## src/rtl/serial_mac_if.sv

```systemverilog
// serial_mac_if: handshake/data bundle for serial_mac.
//   slave  (MAC side) : i_start, i_input_neuron, i_weight_bit, i_enable, i_clear_acc in;
//                       o_busy, o_done, o_out out
//   master (driver)   : the mirror image
interface serial_mac_if #(
  parameter int DATA_W = 16
);
  logic              i_start;
  logic [DATA_W-1:0] i_input_neuron;
  logic              i_weight_bit;
  logic              i_enable;
  logic              i_clear_acc;
  logic              o_busy;
  logic              o_done;
  logic [DATA_W-1:0] o_out;

  modport master (
    output i_start, i_input_neuron, i_weight_bit, i_enable, i_clear_acc,
    input  o_busy, o_done, o_out
  );
  modport slave (
    input  i_start, i_input_neuron, i_weight_bit, i_enable, i_clear_acc,
    output o_busy, o_done, o_out
  );
endinterface

```

## src/rtl/serial_mac.sv

```systemverilog
// serial_mac: bit-serial signed multiply-accumulate.
//   A parallel signed neuron value is multiplied by a signed weight streamed
//   LSB first (one bit per enabled cycle), the product is added into a wide
//   accumulator and the Q-format result acc >>> FRAC_W is presented on o_out.
// Ports:
//   i_clk    - clock, rising edge
//   i_reset  - asynchronous active-low reset
//   bus      - serial_mac_if.slave: start/operand/weight bit/enable/clear in,
//              busy/done/out back
// Build option: SERIAL_MAC_SAT_EN - saturate acc at ACC_W signed limits and
//   out at DATA_W signed limits; undefined means both wrap.
module serial_mac #(
  parameter int DATA_W   = 16,
  parameter int WEIGHT_W = 16,
  parameter int FRAC_W   = 8,
  parameter int ACC_W    = 40
) (
  input  logic         i_clk,
  input  logic         i_reset,
  serial_mac_if.slave  bus
);
  localparam int CNT_W = $clog2(WEIGHT_W + 1);
  localparam logic [CNT_W-1:0] LAST = CNT_W'(WEIGHT_W - 1);

  localparam logic [1:0] S_IDLE  = 2'd0;
  localparam logic [1:0] S_SHIFT = 2'd1;
  localparam logic [1:0] S_ACC   = 2'd2;

  logic [1:0]        r_state;
  logic [ACC_W-1:0]  r_operand;
  logic [ACC_W-1:0]  r_partial;
  logic [ACC_W-1:0]  r_acc;
  logic [CNT_W-1:0]  r_cnt;
  logic [DATA_W-1:0] r_out;

  logic [ACC_W-1:0]  w_ext;
  logic [ACC_W-1:0]  w_term;
  logic [ACC_W-1:0]  w_partial_nxt;
  logic [ACC_W-1:0]  w_base;
  logic [ACC_W-1:0]  w_sum;
  logic [ACC_W-1:0]  w_acc_nxt;
  logic [DATA_W-1:0] w_out_nxt;
  logic              w_last;

  assign w_ext  = {{(ACC_W-DATA_W){bus.i_input_neuron[DATA_W-1]}}, bus.i_input_neuron};
  assign w_last = (r_cnt == LAST);
  assign w_term = bus.i_weight_bit ? (r_operand << r_cnt) : '0;
  // The MSB of a two's-complement weight carries negative weight.
  assign w_partial_nxt = w_last ? (r_partial - w_term) : (r_partial + w_term);

  // clear_acc in the ACC cycle clears first, then adds this product.
  assign w_base = bus.i_clear_acc ? '0 : r_acc;
  assign w_sum  = w_base + r_partial;

`ifdef SERIAL_MAC_SAT_EN
  localparam logic [ACC_W-1:0]  ACC_MAX = {1'b0, {(ACC_W-1){1'b1}}};
  localparam logic [ACC_W-1:0]  ACC_MIN = {1'b1, {(ACC_W-1){1'b0}}};
  localparam logic [DATA_W-1:0] OUT_MAX = {1'b0, {(DATA_W-1){1'b1}}};
  localparam logic [DATA_W-1:0] OUT_MIN = {1'b1, {(DATA_W-1){1'b0}}};

  logic              w_ovf;
  logic              w_in_rng;
  logic [ACC_W-1:0]  w_shr;

  // Overflow only when both addends share a sign the sum does not.
  assign w_ovf     = (w_base[ACC_W-1] == r_partial[ACC_W-1]) &&
                     (w_sum[ACC_W-1]  != w_base[ACC_W-1]);
  assign w_acc_nxt = w_ovf ? (w_base[ACC_W-1] ? ACC_MIN : ACC_MAX) : w_sum;
  assign w_shr     = $signed(w_acc_nxt) >>> FRAC_W;
  // In range when every bit above the out sign bit matches it.
  assign w_in_rng  = (&w_shr[ACC_W-1:DATA_W-1]) | ~(|w_shr[ACC_W-1:DATA_W-1]);
  assign w_out_nxt = w_in_rng ? w_shr[DATA_W-1:0] : (w_shr[ACC_W-1] ? OUT_MIN : OUT_MAX);
`else
  assign w_acc_nxt = w_sum;
  // Low DATA_W bits of acc >>> FRAC_W are just a bit-select of acc.
  assign w_out_nxt = w_acc_nxt[FRAC_W +: DATA_W];
`endif

  always_ff @(posedge i_clk or negedge i_reset) begin
    if (!i_reset) begin
      r_state   <= S_IDLE;
      r_operand <= '0;
      r_partial <= '0;
      r_acc     <= '0;
      r_cnt     <= '0;
      r_out     <= '0;
    end else begin
      case (r_state)
        S_IDLE: if (bus.i_start) begin
          // Bit 0 is taken on the start cycle; enable does not matter here.
          r_operand <= w_ext;
          r_partial <= bus.i_weight_bit ? w_ext : '0;
          r_cnt     <= CNT_W'(1);
          r_state   <= S_SHIFT;
        end
        S_SHIFT: if (bus.i_enable) begin
          r_partial <= w_partial_nxt;
          r_cnt     <= r_cnt + CNT_W'(1);
          if (w_last) r_state <= S_ACC;
        end
        S_ACC: begin
          r_acc   <= w_acc_nxt;
          r_out   <= w_out_nxt;
          r_state <= S_IDLE;
        end
        default: r_state <= S_IDLE;
      endcase
      if (bus.i_clear_acc && r_state != S_ACC) r_acc <= '0;
    end
  end

  assign bus.o_busy = (r_state != S_IDLE);
  assign bus.o_done = (r_state == S_ACC);
  assign bus.o_out  = r_out;
endmodule
```

## src/flat_wrapper.sv

```systemverilog
// flat-port wrapper written by rule: the top's interface ports become plain ports
module serial_mac_flat 
#(
  parameter int DATA_W   = 16,
  parameter int WEIGHT_W = 16,
  parameter int FRAC_W   = 8,
  parameter int ACC_W    = 40
)
  (i_clk, i_reset, bus_i_start, bus_i_input_neuron, bus_i_weight_bit, bus_i_enable, bus_i_clear_acc, bus_o_busy, bus_o_done, bus_o_out);
  serial_mac_if #(.DATA_W(DATA_W)) bus_i ();
  input  logic i_clk;
  input  logic i_reset;
  input wire logic [$bits(bus_i.i_start)-1:0] bus_i_start;
  input wire logic [$bits(bus_i.i_input_neuron)-1:0] bus_i_input_neuron;
  input wire logic [$bits(bus_i.i_weight_bit)-1:0] bus_i_weight_bit;
  input wire logic [$bits(bus_i.i_enable)-1:0] bus_i_enable;
  input wire logic [$bits(bus_i.i_clear_acc)-1:0] bus_i_clear_acc;
  output wire logic [$bits(bus_i.o_busy)-1:0] bus_o_busy;
  output wire logic [$bits(bus_i.o_done)-1:0] bus_o_done;
  output wire logic [$bits(bus_i.o_out)-1:0] bus_o_out;
  assign bus_i.i_start = bus_i_start;
  assign bus_i.i_input_neuron = bus_i_input_neuron;
  assign bus_i.i_weight_bit = bus_i_weight_bit;
  assign bus_i.i_enable = bus_i_enable;
  assign bus_i.i_clear_acc = bus_i_clear_acc;
  assign bus_o_busy = bus_i.o_busy;
  assign bus_o_done = bus_i.o_done;
  assign bus_o_out = bus_i.o_out;
  serial_mac #(.DATA_W(DATA_W), .WEIGHT_W(WEIGHT_W), .FRAC_W(FRAC_W), .ACC_W(ACC_W)) u_core (.i_clk(i_clk), .i_reset(i_reset), .bus(bus_i));
endmodule
```

## config.mk

```make
export PLATFORM = asap7
export DESIGN_NAME = serial_mac_flat
export DESIGN_NICKNAME = d
export VERILOG_FILES = /design/src/rtl/serial_mac_if.sv /design/src/rtl/serial_mac.sv /design/src/flat_wrapper.sv
export SDC_FILE = /design/constraint.sdc
export NUM_CORES = 1
export LEC_CHECK = 0
export ABC_AREA = 1
export BUFFER_PORTS_ARGS = -buffer_cell BUFx2_ASAP7_75t_R
export CORE_ASPECT_RATIO = 0.7
export CORE_MARGIN = 2
export CORE_UTILIZATION = 69
export CORNER = WC
export DETAILED_ROUTE_END_ITERATION = 8
export GPL_ROUTABILITY_DRIVEN = 0
export PLACE_DENSITY = 0.89
export SETUP_SLACK_MARGIN = 20.0
export SLEW_MARGIN = 10
export SYNTH_ARGS = -nofsm -noshare
export SYNTH_HDL_FRONTEND = slang
export SYNTH_SLANG_ARGS = --single-unit
```

## constraint.sdc

```tcl
# times in ps, capacitances in fF
create_clock -name i_clk -period 1900 [get_ports i_clk]
set_input_delay 0 -clock i_clk [delete_from_list [all_inputs] [get_ports i_clk]]
set_output_delay 0 -clock i_clk [all_outputs]
set_load 5 [all_outputs]
```

==> flow_summary.yaml, run 1 <==
synthesis:
  synth.top_cell.area_share: 0.209
  async_flop_share: 1.00
  syn-cell-area_um2: 158
  synth.most_common_cell: "INVx1"
  avgSynthCellArea_um2: 0.115
  yosysUniqueCellTypes: 42
  synth_top_cell_by_area: "DFFASRHQNx1"
  syn_inst: 1375
  synth_ff_type: "DFFASRHQNx1"
  yosys_warnings: 1
  yosysSeqAreaShare: 0.209
  synth_top_cells_by_count: "INVx1 (206), OAI21x1 (162), AOI21x1 (160)"
  ys_ff_latch: 87
  synth.area.top_cells: "DFFASRHQNx1 (21%), OAI21x1 (12%), AOI21x1 (12%)"
critical_path:
  critPathMaxFanout: 28
  crit_chain: "BUFx3 > INVx13 > NOR2x2 > NAND2x1 > NOR2x1 > OAI21x1 > AOI21x1 > NOR2x2 > NAND2x2 > NOR2x2 > NAND3x2 > NOR3x1 > OAI21x1 > NAND2x2 > NOR2x2 > NAND2x2 > OAI21x1 > INVx1 > AOI21x1 > OAI21x1 > AOI21x1"
  slowest_delay_ps: 197
  crit_arrival_ps: 1265
  required_ps: 1969
  crit_path_top_delay_cell: "DFFASRHQNx1"
  cp_num_buf_inv: 3
  critical_path_class: "reg -> reg"
  crit_path_end_kind: "flip-flop"
  cp_top_family: "simple AND/OR/NAND/NOR gates"
  start_kind: "flip-flop"
grt:
  grt_pass1_wl_um: 5680
  grt-ovfl-total: 0
  gr-usage-all-layers: 0.118
  grt_max_degree: 54
  first_global_vias: 11300
clocking:
  clkTransAtPathRegs_ps: 47
  htree_levels: 3
  numClockSinks: 87
  cts_buffer_depth: 2
  cts_buffers: 9
  hold_buffers: 67
  insertion_delay_ps: 105
  tritoncts: "built"
  postCtsSetupRepairBufs: 0
  root_buffer: "BUFx4"
run_status:
  outcome: "finished, final reports clean"
detailed_routing:
  drtPass1Iterations: 4
  wl_per_cell_um: 2.20
  routed_wl_um: 3560
  drc: 0
  ant_nets: 0
  drt_iter0_drc: 258
  wl_m2_um: 1180
  dr_wl_m4_um: 570
  viasPerCell: 7.72
  vias: 12500
  wl_m3_um: 1720
timing:
  max_freq_ghz: 0.836
  final_max_slew_viol_count: 0
  clock_skew_ps: 9.27
  rsz0062_at_grt: "false"
  fin_crit_sh: 0.630
  setup_viol: 0
  final_hold_viol_count: 0
  final.setup.tns_ps: 0
  min_period_ps: 1196
  tightest_slew_ps: 275
  max_slew_margin: 0.139
final_layout:
  fin_nets: 1550
  drive_gt1_frac: 0.185
  syn2layout_area_growth_pct: 6.27
  fillCellCount: 1124
  antenna_cells: 0
floorplan:
  coreArea_um2: 223
  initial_core_util: 0.705
  die_w_um: 22.1
  dieArea_um2: 367
  rows: 46
  ios: 40
  die_height_um: 16.6
placement:
  dp.final_hpwl_um: 2760
  port_buffers: 39
run:
  drv_cap: 0
min_path:
  hold_class: "in -> reg"
[metrics by stage]
| stage | worst slack [ps] | util | hold WS (ps) | cells | area, um^2 |
|---|---|---|---|---|---|
| floorplan | 1093 | - | -28.2 | 1461 | 161 |
| global placement | 782 | 0.719 | 38.7 | 1539 | 161 |
| detailed placement | 751 | 0.719 | 38.9 | 1539 | 161 |
| CTS | 743 | 0.749 | 2.38 | 1621 | 167 |
| global route | 674 | 0.750 | 1.36 | 1622 | 167 |
| finish | 704 | 0.750 | 3.97 | 1622 | 167 |
[flip-flops by register name, indices dropped and copies added, names as in the netlist]
| register | cells |
|---|---|
| u_core.r_acc | 24 |
| u_core.r_partial | 24 |
| u_core.bus.o_out | 16 |
| u_core.r_operand | 16 |
| u_core.r_cnt | 5 |
| u_core.r_state | 2 |
[cell usage in the layout, fill, tap and decap left out, drive strengths merged, types with 12 or more instances in the layout]
cell and instances:
AND3 36, AOI22 12, NOR3 14, TIEHI 87, AOI21 160, DFFASRHQN 87, OAI21 162, OA21 22
NAND2 171, AND2 48, BUF 129, NOR2 169, INV 217, AO21 122, NAND3 27, XOR2 19
[worst paths after layout]
| kind | cells after the start | slack [ps] | start | endpoint |
|---|---|---|---|---|
| setup / recovery | 21 | 704 | u_core.r_cnt[0]$_DFFE_PN0P_ | u_core.r_partial[21]$_DFFE_PN0P_ |
| hold / removal | 5 | 4 | bus_i_input_neuron[9] | u_core.r_operand[9]$_DFFE_PN0P_ |
| setup reg to reg | 21 | 704 | u_core.r_cnt[0]$_DFFE_PN0P_ | u_core.r_partial[21]$_DFFE_PN0P_ |
| hold reg to reg | 1 | 84 | u_core.r_acc[17]$_DFFE_PN0P_ | u_core.r_acc[17]$_DFFE_PN0P_ |
| max in group asynchronous | 5 | 1768 | i_reset | u_core.r_acc[1]$_DFFE_PN0P_ |
| min in group asynchronous | 5 | 12 | i_reset | u_core.r_partial[20]$_DFFE_PN0P_ |
[per-layer routing]
| metal | vias to the layer above | track usage | part of all wire |
|---|---|---|---|
| M4 | 100 | 0.0416 | 0.16 |
| M6 | 0 | 0 | 0 |
| M7 | - | 0 | 0 |
| M5 | 0 | 0.0218 | 0.026 |
| M2 | 6673 | 0.275 | 0.33 |
| M3 | 1043 | 0.233 | 0.48 |
| M1 | 4703 | - | - |
[final cells by class]
cell class / instances / area, um^2 / share of cell area
multi-input combinational: 1010 / 108 / 0.643
sequential: 87 / 33.0 / 0.197
inverter: 214 / 9.75 / 0.0583
timing repair buffer: 117 / 8.69 / 0.0519
tie: 87 / 3.81 / 0.0227
tap: 92 / 2.68 / 0.0160
clock buffer: 12 / 1.50 / 0.00897
clock inverter: 3 / 0.292 / 0.00174
[tightest hold or removal path, stage by stage]
cell,delay (ps)
BUFx2,23
BUFx2,26
BUFx2,30
AO21x1,32
BUFx2,28
[cells by family after synthesis]
logic type	Yosys count	share of synthesized area
DFF	87	0.209
other	1	0.000278
AOI/OAI and AO/OA	506	0.356
xor gates and xnor gates	25	0.0255
and+or+nand+nor	475	0.297
buffers and inverters	277	0.107
adders and majority gates	4	0.00426
Power of run 1 is left out: the tool's default activity adds up to more than one toggle a clock period on the data nets, which glitch-free logic cannot reach.
==> inputs of run 2 (changes only) <==
--- a/config.mk
+++ b/config.mk
@@ -5,15 +5,15 @@
 export SDC_FILE = /design/constraint.sdc
 export NUM_CORES = 1
 export LEC_CHECK = 0
-export ABC_AREA = 1
+export ABC_AREA = 0
 export BUFFER_PORTS_ARGS = -buffer_cell BUFx2_ASAP7_75t_R
 export CORE_ASPECT_RATIO = 0.7
 export CORE_MARGIN = 2
-export CORE_UTILIZATION = 69
+export CORE_UTILIZATION = 57
 export CORNER = WC
 export DETAILED_ROUTE_END_ITERATION = 8
 export GPL_ROUTABILITY_DRIVEN = 0
-export PLACE_DENSITY = 0.89
+export PLACE_DENSITY = 0.79
 export SETUP_SLACK_MARGIN = 20.0
 export SLEW_MARGIN = 10
 export SYNTH_ARGS = -nofsm -noshare
==> constraint.sdc (replaced) <==
# times in ps, capacitances in fF
create_clock -name i_clk -period 1060 [get_ports i_clk]
set_input_delay 0 -clock i_clk [delete_from_list [all_inputs] [get_ports i_clk]]
set_output_delay 0 -clock i_clk [all_outputs]
set_load 5 [all_outputs]
==> flow_summary.yaml, run 2 <==
floorplan:
  coreArea_um2: 236
  dieArea_um2: 387
  initial_core_util: 0.590
  rows: 47
  ios: 40
  die_height_um: 17.1
  die_w_um: 22.7
synthesis:
  yosysSeqAreaShare: 0.237
  synth.area.top_cells: "DFFASRHQNx1 (24%), XNOR2x2 (8.8%), AO21x1 (5.5%)"
  synth_fa_ha_area_frac: 0.0209
  synth-xor-area-share: 0.113
  synth_top_cell_by_area: "DFFASRHQNx1"
  ys_ff_latch: 87
  synth_comb_area_leader: "compound AO/OA/AOI/OAI gates"
  synth_top_cells_by_count: "AO21x1 (87), DFFASRHQNx1 (87), XNOR2x2 (76)"
  synth_compound_area_frac: 0.324
  yosys_warnings: 1
  synth_ff_type: "DFFASRHQNx1"
  syn_inst: 1094
  synth.top_cell.area_share: 0.237
  synth-simple-area-share: 0.234
  yosysUniqueCellTypes: 46
  avgSynthCellArea_um2: 0.127
  async_flop_share: 1.00
  syn-cell-area_um2: 139
clocking:
  clkTransAtPathRegs_ps: 45
  cts_buffer_depth: 2
  hold_buffers: 57
  postCtsSetupRepairBufs: 0
  numClockSinks: 87
  htree_levels: 3
  cts_buffers: 9
  tritoncts: "built"
  root_buffer: "BUFx4"
  insertion_delay_ps: 102
timing:
  max_freq_ghz: 1.01
  final.setup.tns_ps: 0
  clock_skew_ps: 7.85
  min_period_ps: 991
  max_slew_margin: 0.216
  fin_crit_sh: 0.935
  final_hold_viol_count: 0
  final_max_slew_viol_count: 0
  rsz0062_at_grt: "false"
  setup_viol: 0
  tightest_slew_ps: 251
grt:
  grt_pass1_wl_um: 4850
  first_global_vias: 9501
  gr-usage-all-layers: 0.0953
  grt-ovfl-total: 0
  grt_max_degree: 48
critical_path:
  start_kind: "flip-flop"
  critPathMaxFanout: 43
  crit_arrival_ps: 1067
  critical_path_class: "reg -> reg"
  crit_path_end_kind: "flip-flop"
  required_ps: 1137
final_layout:
  syn2layout_area_growth_pct: 8.39
  antenna_cells: 0
  layout_commonest_cell: "BUFx2"
  drive_gt1_frac: 0.390
  fin_nets: 1258
  reg.largest.list: "u_core.r_acc: 24 flops, u_core.r_partial: 24 flops"
  layout_common_cells: "BUFx2 (116), AO21x1 (87), DFFASRHQNx1 (87), TIEHIx1 (87), XNOR2x2 (76)"
detailed_routing:
  drt_iter0_drc: 282
  vias: 11000
  drc: 0
  drtPass1Iterations: 4
  wl_per_cell_um: 2.31
  ant_nets: 0
  viasPerCell: 8.28
  routed_wl_um: 3080
placement:
  dp.final_hpwl_um: 2330
  port_buffers: 39
run_status:
  outcome: "finished, final reports clean"
min_path:
  hold_class: "in -> reg"
run:
  drv_cap: 0
==> run 2: cell count changes after synthesis, moves of 28 or more <==
| cell | before | now |
|---|---|---|
| AO21x1 | 122 | 87 |
| AOI21x1 | 160 | 19 |
| BUFx2 | 32 | 69 |
| INVx1 | 206 | 69 |
| NAND2x1 | 156 | 75 |
| NOR2x1 | 151 | 63 |
| OA211x2 | 0 | 44 |
| OA21x2 | 22 | 60 |
| OAI21x1 | 162 | 53 |
| OR2x2 | 4 | 32 |
| OR3x1 | 5 | 43 |
| XNOR2x2 | 6 | 76 |
==> run 2: final timing paths <==
kind,from,end,slack [ps],cells past startpoint
worst max-delay path,u_core.r_cnt[1]$_DFFE_PN0P_,u_core.r_partial[19]$_DFFE_PN0P_,69,14
worst min-delay path,bus_i_input_neuron[11],u_core.r_operand[11]$_DFFE_PN0P_,3,6
worst max register to register,u_core.r_cnt[1]$_DFFE_PN0P_,u_core.r_partial[19]$_DFFE_PN0P_,69,14
worst min register to register,u_core.bus.o_out[0]$_DFFE_PN0P_,u_core.bus.o_out[0]$_DFFE_PN0P_,83,1
max in group asynchronous,i_reset,u_core.r_acc[14]$_DFFE_PN0P_,968,5
min in group asynchronous,i_reset,u_core.r_partial[21]$_DFFE_PN0P_,13,5
==> run 2: stage by stage <==
step                setup slack [ps]  cell area, um^2  utilization  hold slack (ps)  instances
finish                          69.4              151        0.639             2.92       1333
global route                    51.2              151        0.639           0.0863       1333
CTS                             81.9              150        0.638            0.413       1329
detailed placement              86.6              144        0.610             39.5       1256
global placement                96.7              144        0.610             38.1       1256
floorplan                        111              143            -            -28.2       1180
==> run 2: logic make-up after synthesis <==
kind of cell	Yosys count
and+or+nand+nor	356
adders and majority gates	21
xor gates and xnor gates	98
buffers and inverters	153
AOI/OAI and AO/OA	378
DFF	87
other	1
==> run 2: worst max-delay path: stages, from the launching register on <==
cell and delay, ps:
DFFASRHQNx1 100, BUFx6f 58, OA211x2 88, AO222x2 87, AND2x2 48, OR5x1 84, OR3x1 92, OR4x1 76
AO21x1 38, MAJx2 48, OA211x2 60, AO211x2 54, XOR2x2 56, AO21x1 27, OA21x2 32
==> run 2: area by class of cell <==
type                       instances  area (um^2)
tie                               87         3.81
fill                            1265         85.0
inverter                          72         3.24
tap                               94         2.74
clock buffer                      10         1.09
timing repair buffer             124         9.37
clock inverter                     6         1.22
multi-input combinational        853         96.3
sequential                        87         33.0
==> run 2: per-layer routing <==
layer,GRT usage,vias up,routed length (um)
M7,0,-,0
M6,0,0,1
M5,0.0136,4,50
M4,0.0278,58,403
M3,0.183,809,1450
M2,0.237,6084,1180
M1,-,4087,-
Power of run 2 is left out for the same reason.
==> inputs of run 3 (changes only) <==
--- a/config.mk
+++ b/config.mk
@@ -13,7 +13,7 @@
 export CORNER = WC
 export DETAILED_ROUTE_END_ITERATION = 8
 export GPL_ROUTABILITY_DRIVEN = 0
-export PLACE_DENSITY = 0.79
+export PLACE_DENSITY = 0.9
 export SETUP_SLACK_MARGIN = 20.0
 export SLEW_MARGIN = 10
 export SYNTH_ARGS = -nofsm -noshare
==> flow_summary.yaml, run 3 (same netlist as run 2, synthesis figures left out) <==
timing:
  fin_crit_sh: 0.937
  max_slew_margin: 0.257
  clock_skew_ps: 9.26
  setup_ws_ps: 67.1
  final_hold_viol_count: 0
  min_period_ps: 993
  max_freq_ghz: 1.01
  final_max_slew_viol_count: 0
  final.setup.tns_ps: 0
  tightest_slew_ps: 238
  setup_viol: 0
  rsz0062_at_grt: "false"
floorplan:
  dieArea_um2: 387
  rows: 47
  coreArea_um2: 236
  die_w_um: 22.7
  die_height_um: 17.1
  ios: 40
  initial_core_util: 0.590
detailed_routing:
  viasPerCell: 8.35
  drt_iter0_drc: 445
  drc: 0
  vias: 11100
  routed_wl_um: 3090
  wl_per_cell_um: 2.32
  ant_nets: 0
  drtPass1Iterations: 4
clocking:
  numClockSinks: 87
  tritoncts: "built"
  clkTransAtPathRegs_ps: 47
  cts_buffer_depth: 2
  cts_buffers: 9
  root_buffer: "BUFx4"
  insertion_delay_ps: 102
  htree_levels: 3
final_layout:
  fillCellCount: 1229
  layout_commonest_cell: "BUFx2"
  antenna_cells: 0
  fin_nets: 1258
  syn2layout_area_growth_pct: 7.94
  reg.largest.list: "u_core.r_acc: 24 flops, u_core.r_partial: 24 flops"
  drive_gt1_frac: 0.390
  layout_common_cells: "BUFx2 (116), AO21x1 (87), DFFASRHQNx1 (87), TIEHIx1 (87), XNOR2x2 (76)"
  postLayoutCoreUtil: 0.637
placement:
  place_ws_ps: 82.8
  dp.final_hpwl_um: 2350
  port_buffers: 39
run_status:
  outcome: "finished, final reports clean"
grt:
  grt_pass1_wl_um: 4830
  gr-usage-all-layers: 0.0950
  first_global_vias: 9521
  grt_max_degree: 48
  grt-ovfl-total: 0
critical_path:
  critical_path_class: "reg -> reg"
  start_kind: "flip-flop"
  critPathMaxFanout: 32
  required_ps: 1135
  crit_arrival_ps: 1068
  crit_path_end_kind: "flip-flop"
  rrSetupSlack_ps: 67
  reg2reg_from: "u_core.r_cnt[0]$_DFFE_PN0P_"
  critPathLaunch: "u_core.r_cnt[0]$_DFFE_PN0P_"
min_path:
  hold_class: "in -> reg"
  min_from: "bus_i_input_neuron[12]"
run:
  drv_cap: 0
[run 3: changes by cell type in the layout (fill, tap and decap cells not counted)]
cell,previous run,this run
BUFx6f,1,2
BUFx3,3,5
INVx4,2,1
CKINVDCx5p33,3,0
BUFx10,0,1
INVx3,1,2
INVx6,0,2
BUFx4f,2,0
BUFx8,2,1
[run 3: final timing paths]
check | end | depth (start not counted)
hold reg to reg | u_core.bus.o_out[7]$_DFFE_PN0P_ | 1
setup / recovery | u_core.r_partial[19]$_DFFE_PN0P_ | 15
min in group asynchronous | u_core.r_acc[20]$_DFFE_PN0P_ | 6
hold / removal | u_core.r_operand[12]$_DFFE_PN0P_ | 5
setup reg to reg | u_core.r_partial[19]$_DFFE_PN0P_ | 15
max in group asynchronous | u_core.r_operand[5]$_DFFE_PN0P_ | 6
[run 3: worst max-delay path, cell delays in order (launching register included)]
cell and delay, ps:
DFFASRHQNx1 106, BUFx6f 57, NAND2x1 20, OA211x2 68, AO222x2 89, AND2x2 49, OR5x1 88, OR3x1 94
OR4x1 76, AO21x1 37, MAJx2 49, OA211x2 60, AO211x2 54, XOR2x2 55, AO21x1 26, OA21x2 32
[run 3: per-stage QoR]
step / cells / hold slack, ps / instance area (um^2)
floorplan: 1180 / -28.2 / 143
global placement: 1258 / 38.6 / 144
detailed placement: 1258 / 38.6 / 144
CTS: 1331 / 1.37 / 150
global route: 1333 / 0.421 / 150
finish: 1333 / 6.68 / 150
[run 3: timing repair]
item                                   CTS  global route
setup buffers                            0             0
endpoints found under the hold margin   92             7
hold buffers                            57             2
[run 3: layout make-up]
class | count | area (um^2) | area share
multi-input combinational | 853 | 96.3 | 0.641
sequential | 87 | 33.0 | 0.220
timing repair buffer | 124 | 9.29 | 0.0619
tie | 87 | 3.81 | 0.0253
inverter | 72 | 3.24 | 0.0216
tap | 94 | 2.74 | 0.0183
clock buffer | 11 | 1.30 | 0.00864
clock inverter | 5 | 0.481 | 0.00321
[run 3: routing by layer]
layer  share of wire  up-vias  global-route usage  wire length (um)
M7                 0        -                   0                 0
M6                 0        0                   0                 0
M5             0.017        0              0.0140                51
M4              0.15       76              0.0334               457
M3              0.49      912               0.188              1500
M2              0.35     6059               0.225              1080
M1                 -     4085                   -                 -
Power of run 3 is left out for the same reason.
